**config.mk**
```make
export PLATFORM = asap7
export DESIGN_NAME = lstm_sequence_scheduler
export DESIGN_NICKNAME = d
export VERILOG_FILES = /design/src/rtl/lstm_sequence_scheduler.sv
export SDC_FILE = /design/constraint.sdc
export NUM_CORES = 1
export LEC_CHECK = 0
export BUFFER_PORTS_ARGS = -buffer_cell BUFx4_ASAP7_75t_R
export CAP_MARGIN = 20
export CORE_MARGIN = 2.5
export CORE_UTILIZATION = 55
export CORNER = BC
export DETAILED_ROUTE_END_ITERATION = 6
export GPL_ROUTABILITY_DRIVEN = 0
export MAX_ROUTING_LAYER = M5
export PLACE_DENSITY = 0.72
export SYNTH_ARGS = -nofsm -noshare
export SYNTH_HDL_FRONTEND = slang
export SYNTH_SLANG_ARGS = --single-unit
```
**constraint.sdc**
```tcl
# times in ps, capacitances in fF
create_clock -name clk -period 340 [get_ports clk]
set_input_delay 51 -clock clk [delete_from_list [all_inputs] [get_ports clk]]
set_output_delay 51 -clock clk [all_outputs]
set_load 5 [all_outputs]
```
**src/rtl/lstm_sequence_scheduler.sv**
```systemverilog
// Feeds buffered input samples to a multi-layer LSTM one at a time, loads the
// layers' C/h state at every sequence start and returns results downstream.
`timescale 1ns/1ps
module lstm_sequence_scheduler #(
    parameter int unsigned LAYERS     = 4,
    parameter int unsigned WIDTH      = 16,
    parameter int unsigned FIFO_DEPTH = 16,
    parameter int unsigned TIMEOUT    = 1024
) (
    input  logic              clk,
    input  logic              rst,
    input  logic [WIDTH-1:0]  s_x_data,
    input  logic              s_x_last,
    input  logic              s_x_valid,
    output logic              s_x_ready,
    output logic [WIDTH-1:0]  state_data,
    output logic [LAYERS-1:0] c_in_valid,
    output logic [LAYERS-1:0] h_in_valid,
    output logic [WIDTH-1:0]  x_in,
    output logic              x_in_valid,
    input  logic              lstm_ready,
    input  logic [WIDTH-1:0]  lstm_y,
    input  logic              lstm_valid,
    output logic [WIDTH-1:0]  m_y_data,
    output logic              m_y_last,
    output logic              m_y_valid,
    input  logic              m_y_ready,
    output logic              busy,
    output logic [15:0]       seq_done,
    output logic              timeout_err,
    output logic              spurious_err
);

    localparam int unsigned AW = (FIFO_DEPTH > 1) ? $clog2(FIFO_DEPTH) : 1;
    localparam int unsigned CW = AW + 1;
    localparam int unsigned TW = $clog2(TIMEOUT + 1);

    typedef enum logic [2:0] {
        IDLE,
        INIT,
        WAIT_RDY,
        ISSUE,
        WAIT_OUT,
        HOLD
    } state_t;

    state_t          state;
    logic            init_pending;
    logic            last_q;
    logic [TW-1:0]   tmo_cnt;

    logic [WIDTH:0]  mem [FIFO_DEPTH];
    logic [AW-1:0]   wr_ptr;
    logic [AW-1:0]   rd_ptr;
    logic [CW-1:0]   count;
    logic            push;
    logic            pop;
    logic            fifo_empty;
    logic [WIDTH:0]  head;

    assign fifo_empty = (count == '0);
    assign s_x_ready  = (count != CW'(FIFO_DEPTH));
    assign push       = s_x_valid && s_x_ready;
    assign pop        = (state == ISSUE);
    assign head       = mem[rd_ptr];
    assign busy       = (state != IDLE) || !fifo_empty;
    assign state_data = '0;

    // Sample storage; contents are don't-care until written.
    always_ff @(posedge clk) begin
        if (push) begin
            mem[wr_ptr] <= {s_x_last, s_x_data};
        end
    end

    // FIFO pointers and occupancy.
    always_ff @(posedge clk) begin
        if (rst) begin
            wr_ptr <= '0;
            rd_ptr <= '0;
            count  <= '0;
        end else begin
            if (push) wr_ptr <= wr_ptr + AW'(1);
            if (pop)  rd_ptr <= rd_ptr + AW'(1);
            case ({push, pop})
                2'b10:   count <= count + CW'(1);
                2'b01:   count <= count - CW'(1);
                default: count <= count;
            endcase
        end
    end

    // Sequencing FSM with registered strobes and result channel.
    always_ff @(posedge clk) begin
        if (rst) begin
            state        <= IDLE;
            init_pending <= 1'b1;
            last_q       <= 1'b0;
            tmo_cnt      <= '0;
            c_in_valid   <= '0;
            h_in_valid   <= '0;
            x_in         <= '0;
            x_in_valid   <= 1'b0;
            m_y_data     <= '0;
            m_y_last     <= 1'b0;
            m_y_valid    <= 1'b0;
            seq_done     <= '0;
            timeout_err  <= 1'b0;
            spurious_err <= 1'b0;
        end else begin
            if (lstm_valid && (state != WAIT_OUT)) begin
                spurious_err <= 1'b1;
            end
            case (state)
                IDLE: begin
                    if (!fifo_empty) begin
                        if (init_pending) begin
                            c_in_valid <= LAYERS'(1);
                            h_in_valid <= LAYERS'(1);
                            state      <= INIT;
                        end else begin
                            state <= WAIT_RDY;
                        end
                    end
                end
                INIT: begin
                    // One layer per cycle; the top bit marks the final layer.
                    if (c_in_valid[LAYERS-1]) begin
                        c_in_valid   <= '0;
                        h_in_valid   <= '0;
                        init_pending <= 1'b0;
                        state        <= WAIT_RDY;
                    end else begin
                        c_in_valid <= c_in_valid << 1;
                        h_in_valid <= h_in_valid << 1;
                    end
                end
                WAIT_RDY: begin
                    if (lstm_ready) begin
                        x_in       <= head[WIDTH-1:0];
                        last_q     <= head[WIDTH];
                        x_in_valid <= 1'b1;
                        state      <= ISSUE;
                    end
                end
                ISSUE: begin
                    x_in_valid <= 1'b0;
                    tmo_cnt    <= '0;
                    state      <= WAIT_OUT;
                end
                WAIT_OUT: begin
                    if (lstm_valid) begin
                        m_y_data  <= lstm_y;
                        m_y_last  <= last_q;
                        m_y_valid <= 1'b1;
                        state     <= HOLD;
                    end else if (tmo_cnt == TW'(TIMEOUT - 1)) begin
                        // Lost result: the LSTM state is suspect, so re-initialise.
                        timeout_err  <= 1'b1;
                        init_pending <= 1'b1;
                        state        <= IDLE;
                    end else begin
                        tmo_cnt <= tmo_cnt + TW'(1);
                    end
                end
                HOLD: begin
                    if (m_y_ready) begin
                        m_y_valid <= 1'b0;
                        if (m_y_last) begin
                            seq_done     <= seq_done + 16'd1;
                            init_pending <= 1'b1;
                        end
                        state <= IDLE;
                    end
                end
                default: state <= IDLE;
            endcase
        end
    end

endmodule

```
**asap7_excerpts/config.mk**
```make
# Some lines of asap7/config.mk
# The design's config.mk overrides what is set with ?=.
export DONT_USE_CELLS          = *x1p*_ASAP7* *xp*_ASAP7*
export DONT_USE_CELLS          += SDF* ICG*
export IO_PLACER_H             ?= M4
export IO_PLACER_V             ?= M5
export PLACE_DENSITY ?= 0.60
export MIN_ROUTING_LAYER       ?= M2
export MIN_CLK_ROUTING_LAYER   ?= M4
export MAX_ROUTING_LAYER       ?= M7
```
**asap7_excerpts/tech.lef**
```lef
# Some lines of asap7/lef/asap7_tech_1x_201209.lef
LAYER M2
  TYPE ROUTING ;
  DIRECTION HORIZONTAL ;
  WIDTH 0.018 ;
  PITCH 0.045 0.036 ;
END M2
LAYER M3
  TYPE ROUTING ;
  DIRECTION VERTICAL ;
  PITCH 0.036 ;
  WIDTH 0.018 ;
END M3
LAYER M4
  TYPE ROUTING ;
  DIRECTION HORIZONTAL ;
  PITCH 0.048 ;
  WIDTH 0.024 ;
END M4
LAYER M5
  TYPE ROUTING ;
  DIRECTION VERTICAL ;
  PITCH 0.048 ;
  WIDTH 0.024 ;
END M5
LAYER M6
  TYPE ROUTING ;
  DIRECTION HORIZONTAL ;
  PITCH 0.064 ;
  WIDTH 0.032 ;
END M6
LAYER M7
  TYPE ROUTING ;
  DIRECTION VERTICAL ;
  PITCH 0.064 ;
  WIDTH 0.032 ;
  TYPE ROUTING ;
  DIRECTION VERTICAL ;
END M7
# Some lines of asap7/lef/asap7sc7p5t_28_R_1x_220121a.lef
SITE asap7sc7p5t
  CLASS CORE ;
  SIZE 0.054 BY 0.270 ;
END asap7sc7p5t
```
**asap7_excerpts/setRC.tcl**
```tcl
# Some lines of asap7/setRC.tcl
# Resistance in kohm and capacitance in fF, per um of wire. Final timing uses extracted values instead.
set_layer_rc -layer M2 -resistance 4.62311E-02 -capacitance 1.84542E-01
set_layer_rc -layer M3 -resistance 3.63251E-02 -capacitance 1.53955E-01
set_layer_rc -layer M4 -resistance 2.03083E-02 -capacitance 1.89434E-01
set_layer_rc -layer M5 -resistance 1.93005E-02 -capacitance 1.71593E-01
set_layer_rc -layer M6 -resistance 1.18619E-02 -capacitance 1.76146E-01
set_layer_rc -layer M7 -resistance 1.25311E-02 -capacitance 1.47030E-01
set_wire_rc -signal -resistance 3.23151E-02 -capacitance 1.73323E-01
set_wire_rc -clock -resistance 5.13971E-02 -capacitance 1.44549E-01
```
**asap7_excerpts/cells.lib**
```liberty
/* An excerpt, not the whole library; the values are those that the flow read. It holds, for a
   selection of cell families, the type with the most total area after synthesis. Some cells of the
   worst setup path after layout are included. Some of that path's arcs have their delay table, with
   only the index points near the path's slews and loads. Where several tables fit an arc's edges,
   the slowest sets its delay; tables that set no delay on this path are left out. The other tables
   are samples, cut to their first index points. Units and nominal conditions, the same in each
   file, are given once. Other cells, attributes and tables are omitted. */
/* asap7/lib/NLDM/asap7sc7p5t_AO_RVT_FF_nldm_211120.lib.gz */
library (asap7sc7p5t_AO_RVT_FF_nldm_211120) {
  delay_model : table_lookup;
  capacitive_load_unit (1,ff);
  leakage_power_unit : "1pW";
  time_unit : "1ps";
  voltage_unit : "1V";
  input_threshold_pct_fall : 50;
  input_threshold_pct_rise : 50;
  nom_temperature : 0;
  nom_voltage : 0.77;
  output_threshold_pct_fall : 50;
  output_threshold_pct_rise : 50;
  slew_lower_threshold_pct_fall : 10;
  slew_lower_threshold_pct_rise : 10;
  slew_upper_threshold_pct_fall : 90;
  slew_upper_threshold_pct_rise : 90;
  operating_conditions (PVT_0P77V_0C) {
    process : 1;
    temperature : 0;
    voltage : 0.77;
  }
  lu_table_template (delay_template_7x7_x1) {
    variable_1 : input_net_transition;
    variable_2 : total_output_net_capacitance;
  }
  power_lut_template (power_template_7x7_x1) {
    variable_1 : input_transition_time;
    variable_2 : total_output_net_capacitance;
  }
  cell (AO21x1_ASAP7_75t_R) {
    area : 0.08748;
    leakage_power () {
      value : 82.0151;
    }
    pin (Y) {
      direction : output;
      function : "(A1 * A2) + (B)";
      max_capacitance : 46.08;
      internal_power () {
        related_pin : "B";
        when : "(!A1 * !A2)";
        rise_power (power_template_7x7_x1) {
          index_1 ("5, 10, 20");
          index_2 ("0.72, 1.44, 2.88");
          values ( \
            "0.124563, 0.130423, 0.135505", \
            "0.118582, 0.123404, 0.128664", \
            "0.11508, 0.119451, 0.125006" \
          );
        }
      }
    }
    pin (A1) {
      direction : input;
      capacitance : 0.620008;
    }
    pin (A2) {
      direction : input;
      capacitance : 0.634173;
    }
    pin (B) {
      direction : input;
      capacitance : 0.634463;
    }
  }
  cell (AO222x2_ASAP7_75t_R) {
    area : 0.17496;
    pin (Y) {
      direction : output;
      function : "(A1 * A2) + (B1 * B2) + (C1 * C2)";
      max_capacitance : 92.16;
      timing () {
        related_pin : "A2";
        timing_sense : positive_unate;
        timing_type : combinational;
        when : "(A1 * B1 * !B2 * C1 * !C2)";
        cell_fall (delay_template_7x7_x1) {
          index_1 ("5, 10");
          index_2 ("1.44, 2.88");
          values ( \
            "31.2587, 34.398", \
            "32.3345, 35.4821" \
          );
        }
      }
    }
    pin (A1) {
      direction : input;
      capacitance : 0.612009;
    }
    pin (A2) {
      direction : input;
      capacitance : 0.577875;
    }
    pin (B1) {
      direction : input;
      capacitance : 0.608173;
    }
    pin (B2) {
      direction : input;
      capacitance : 0.561761;
    }
    pin (C1) {
      direction : input;
      capacitance : 0.652363;
    }
    pin (C2) {
      direction : input;
      capacitance : 0.609353;
    }
  }
}
/* asap7/lib/NLDM/asap7sc7p5t_OA_RVT_FF_nldm_211120.lib.gz */
library (asap7sc7p5t_OA_RVT_FF_nldm_211120) {
  lu_table_template (delay_template_7x7_x1) {
    variable_1 : input_net_transition;
    variable_2 : total_output_net_capacitance;
  }
  cell (OAI21x1_ASAP7_75t_R) {
    area : 0.11664;
    pin (Y) {
      direction : output;
      function : "(!A1 * !A2) + (!B)";
      max_capacitance : 46.08;
      timing () {
        related_pin : "B";
        timing_sense : negative_unate;
        timing_type : combinational;
        when : "(!A1 * A2)";
        cell_rise (delay_template_7x7_x1) {
          index_1 ("10, 20, 40");
          index_2 ("0.72, 1.44, 2.88");
          values ( \
            "5.77036, 7.0775, 9.24196", \
            "7.50921, 9.28714, 12.1151", \
            "9.86958, 12.2873, 16.1448" \
          );
        }
      }
    }
    pin (A1) {
      direction : input;
      capacitance : 1.23921;
    }
    pin (A2) {
      direction : input;
      capacitance : 1.07892;
    }
    pin (B) {
      direction : input;
      capacitance : 1.37889;
    }
  }
}
/* asap7/lib/NLDM/asap7sc7p5t_SIMPLE_RVT_FF_nldm_211120.lib.gz */
library (asap7sc7p5t_SIMPLE_RVT_FF_nldm_250407) {
  lu_table_template (delay_template_7x7) {
    variable_1 : input_net_transition;
    variable_2 : total_output_net_capacitance;
  }
  cell (AND2x2_ASAP7_75t_R) {
    area : 0.08748;
    pin (Y) {
      direction : output;
      function : "(A * B)";
      max_capacitance : 92.16;
      timing () {
        related_pin : "A";
        timing_sense : positive_unate;
        timing_type : combinational;
        cell_fall (delay_template_7x7) {
          index_1 ("80, 160");
          index_2 ("1.44, 2.88");
          values ( \
            "32.54, 35.0937", \
            "43.3031, 46.1448" \
          );
        }
      }
    }
    pin (A) {
      direction : input;
      capacitance : 0.565527;
    }
    pin (B) {
      direction : input;
      capacitance : 0.577011;
    }
  }
  cell (NOR2x1_ASAP7_75t_R) {
    area : 0.08748;
    cell_leakage_power : 45.8729;
    leakage_power () {
      value : 45.8729;
    }
    pin (Y) {
      direction : output;
      function : "(!A * !B)";
      max_capacitance : 46.08;
    }
    pin (A) {
      direction : input;
      capacitance : 1.08944;
    }
    pin (B) {
      direction : input;
      capacitance : 1.10419;
    }
  }
}
/* asap7/lib/NLDM/asap7sc7p5t_SEQ_RVT_FF_nldm_220123.lib */
library (asap7sc7p5t_SEQ_RVT_FF_nldm_220123) {
  lu_table_template (delay_template_7x7) {
    variable_1 : input_net_transition;
    variable_2 : total_output_net_capacitance;
  }
  power_lut_template (passive_power_template_7x1) {
    variable_1 : input_transition_time;
  }
  cell (DFFHQNx1_ASAP7_75t_R) {
    area : 0.2916;
    leakage_power () {
      value : 150.698;
    }
    pin (QN) {
      direction : output;
      function : "IQN";
      max_capacitance : 46.08;
    }
    pin (CLK) {
      direction : input;
      capacitance : 0.52201;
      internal_power () {
        when : "(!D * !QN)";
        fall_power (passive_power_template_7x1) {
          index_1 ("5, 10, 20");
          values ( \
            "0.729938, 0.724046, 0.718802" \
          );
        }
      }
    }
    pin (D) {
      direction : input;
      capacitance : 0.62135;
    }
    ff (IQN,IQNN) {
      clocked_on : "CLK";
      next_state : "!D";
    }
  }
  cell (DFFHQNx3_ASAP7_75t_R) {
    area : 0.32076;
    pin (QN) {
      direction : output;
      function : "IQN";
      max_capacitance : 92.16;
      timing () {
        related_pin : "CLK";
        timing_sense : non_unate;
        timing_type : rising_edge;
        cell_fall (delay_template_7x7) {
          index_1 ("10, 20");
          index_2 ("1.44, 2.88, 5.76");
          values ( \
            "47.4838, 50.7415, 56.0784", \
            "50.23, 53.4892, 58.8273" \
          );
        }
      }
    }
    pin (CLK) {
      direction : input;
      capacitance : 0.522174;
    }
    pin (D) {
      direction : input;
      capacitance : 0.621641;
    }
    ff (IQN,IQNN) {
      clocked_on : "CLK";
      next_state : "!D";
    }
  }
}
```
# The excerpt's cells in the synthesized netlist
# synth_cell_usage
cell,count,total_area_um2
DFFHQNx1,358,104.393
AO21x1,389,34.030
NOR2x1,282,24.669
AND2x2,96,8.398
OAI21x1,24,2.799
AO222x2,10,1.750
types not in the excerpt (34),686,59.486
total,1845,235.525

# Slew, load and delay along the final worst setup path
# Extracted parasitics: loads include the wires, and delays are computed at the effective capacitance, not at the whole load.
# layout_launch
path_kind,register -> register
launch_clk_at_ps,75.2
# layout_arcs
cell,arc,edges,wire_delay_in_ps,input_slew_ps,output_load_fF,cell_delay_ps,out_arrival_ps
DFFHQNx3,CLK to QN,rise to fall,0.0,12.2,5.29,55.6,130.8
BUFx6f,A to Y,fall to fall,0.2,27.1,70.96,29.0,160.0
AND2x2,A to Y,fall to fall,43.3,144.1,0.68,39.7,243.1
AO21x1,B to Y,fall to fall,0.0,9.7,0.86,16.4,259.5
AO222x2,A2 to Y,fall to fall,0.1,9.8,0.67,30.6,290.2
OR3x1,B to Y,fall to fall,0.0,9.9,1.48,22.9,313.2
OAI21x1,B to Y,fall to rise,0.1,14.6,0.80,6.7,320.0
AO32x1,B1 to Y,rise to rise,0.1,17.4,0.90,21.0,341.1
# layout_path_end
t_arrival_ps,341.1
required_ps,403.8
slack_ps,62.6

==> out/summary.txt <==
leading cell types in the layout, fill and taps excluded - 389 x AO21x1, 357 x DFFHQNx1, 282 x NOR2x1
Slew Limit Fails - 0
post-synthesis cell type count - 40
synthesized flop and latch total - 358
Worst-Margin Slew - 183 ps
largest net degree at the start of global routing - 84
die width - 25.7 µm
total track usage - 0.117
Wirelength per Cell - 2.47 µm
Synth Instances - 1845
Detailed Route WL - 5130 µm
core area - 418 µm²
vias per inst - 7.57
clock buffer depth - 3
gr ovfl total - 0
post-CTS sizing - 0
worst setup path class - flip-flop to flip-flop
Hold WC Path Type - input port to flip-flop
fin cells - 2074
die height - 25.7 µm
global-route wire length before repair - 7790 µm
number of global-route vias before repair - 13900
dpl cells - 1979
status - complete, no violations
Crit path arrival time - 341 ps
Final Cell Area - 255 µm²
commonest non-fill, non-tap cell in the layout - AO21x1
Final setup viols - 0
crit end category - flip-flop
startpoint types - flip-flop
LEAKAGE - 169 nW
RSZ-0062 raised after global routing - false
Syn. warnings - 1
Clock Skew - 5.32 ps
Peak VDD IR - 5.46 mV
Period minus WS final - 277 ps
Starting Density - 0.564
Top Ports - 118
Detailed Place HPWL - 3180 µm
setup total negative slack - 0 ps
nets - 1932
FMAX - 3610 MHz
1st-iter DRT viols - 439
final hold vios - 0
CP max FO - 83
vias post-DR - 15700
total power - 4.72 mW
Die ar. - 660 µm²
synthesized area - 236 µm²
final period utilization - 0.816
Diodes inserted - 0
Clock Latency Late Sink - 75 ps
Req. time, crit path - 404 ps
Clock Tree Root - BUFx4
max_cap viols - 0
Cell Area, Placed - 242 µm²
drc violations - 0
H-Tree Depth - 2
port bufs - 101
layout cell share with drive strength beyond 1 - 0.246
CTS sink cnt - 358
total CTS buffers - 41
worst hold margin - 5.41 ps
sequential share of the synthesized area - 0.443
Layout area overhead - 8.26%
row count - 75
Max-Slew Margin vs Limit - 0.427
Reg clk slew, reported paths - 13 ps
average cell area after synthesis - 0.128 µm²
Pre-antenna DRT Iters - 4
Power Density - 18500 nW/µm²
Detail Route Antenna Nets - 0
CTS tree - built
==> final cells by class <==
type	count	area, µm²
sequential	358	104
inverter	127	5.60
tap	150	4.37
fill	2169	163
timing repair buffer	162	16.1
clock inverter	2	0.146
tie	16	0.700
multi-input combinational	1185	112
clock buffer	74	11.5
==> cells in the mapped netlist, drive strengths merged <==
| master | instances | area [µm²] |
|---|---|---|
| AO21 | 389 | 34.0 |
| DFFHQN | 358 | 104 |
| NOR2 | 284 | 25.0 |
| BUF | 174 | 13.3 |
| INV | 127 | 5.58 |
| NAND2 | 120 | 10.5 |
| AND2 | 97 | 8.54 |
| OA211 | 72 | 8.40 |
| OR3 | 33 | 2.92 |
| AND3 | 32 | 2.81 |
| OAI21 | 24 | 2.80 |
| OR4 | 24 | 2.48 |
| AO33 | 14 | 2.04 |
| OA21 | 14 | 1.43 |
| XNOR2 | 13 | 2.11 |
| AND4 | 10 | 1.02 |
| AO222 | 10 | 1.75 |
| AO32 | 9 | 1.05 |
| AOI22 | 9 | 1.31 |
| OR5 | 8 | 0.933 |
| AOI21 | 6 | 0.700 |
| OR2 | 6 | 0.525 |
| AND5 | 3 | 0.525 |
| OAI22 | 3 | 0.437 |
| FA | 2 | 0.408 |
| AO221 | 1 | 0.146 |
| AOI211 | 1 | 0.175 |
| TIELO | 1 | 0.0437 |
| XOR2 | 1 | 0.175 |
==> cells by family (layout without fill, tap and decap cells) <==
group           after synthesis  in the layout  share of synthesized area
other cells                   1             16                   0.000186
buf+inv                     301            365                     0.0803
simple gates                617            617                      0.234
flops                       358            358                      0.443
xor+xnor                     14             14                    0.00972
fa+ha+maj                     2              2                    0.00173
compound gates              552            552                      0.230
==> state kept, by name (all words and copies together) (netlist names), 4 cells and up <==
| signal | flops |
|---|---|
| c_in_valid | 4 |
| count | 5 |
| m_y_data | 16 |
| mem | 272 |
| rd_ptr | 4 |
| seq_done | 16 |
| tmo_cnt | 11 |
| wr_ptr | 4 |
| x_in | 16 |
==> layer usage <==
layer	wire length (µm)	global-route usage
M3	2390	0.176
M2	2170	0.221
M4	412	0.0181
M6	0	-
M5	149	0.0211
M7	0	-
==> what timing repair did <==
| action | 4_1_cts | 5_1_grt |
|---|---|---|
| hold endpoints to repair | 21 | 1 |
| hold buffers | 18 | 1 |
| setup buffers | 0 | 0 |
==> worst paths after layout <==
| kind | startpoint | endpoint | slack [ps] | cells past startpoint |
|---|---|---|---|---|
| setup / recovery | rd_ptr[0] | x_in[11] | 63 | 7 |
| hold reg to reg | tmo_cnt[10] | tmo_cnt[10] | 41 | 2 |
| hold / removal | s_x_data[14] | mem[0][14] | 5 | 2 |
| setup reg to reg | rd_ptr[0] | x_in[11] | 63 | 7 |
==> report_power, final <==
| part | internal (mW) | total, mW | switching [mW] | leakage [nW] |
|---|---|---|---|---|
| logic | 0.578 | 1.11 | 0.529 | 108 |
| registers | 2.00 | 2.18 | 0.180 | 51.2 |
| clock network | 0.851 | 1.43 | 0.582 | 9.94 |
| total | 3.43 | 4.72 | 1.29 | 169 |
==> critical path: stages, from the launching register on <==
cell and delay, ps:
DFFHQNx3 56, BUFx6f 29, AND2x2 40, AO21x1 16, AO222x2 31, OR3x1 23, OAI21x1 7, AO32x1 21
==> metrics by stage <==
| step | setup slack (ps) | util |
|---|---|---|
| after floorplan | 81.9 | - |
| after global placement | 62.1 | 0.579 |
| after detailed placement | 59.6 | 0.579 |
| after CTS | 59.5 | 0.610 |
| after global routing | 51.7 | 0.610 |
| final | 62.6 | 0.610 |
(Power assumes the default switching activity.)
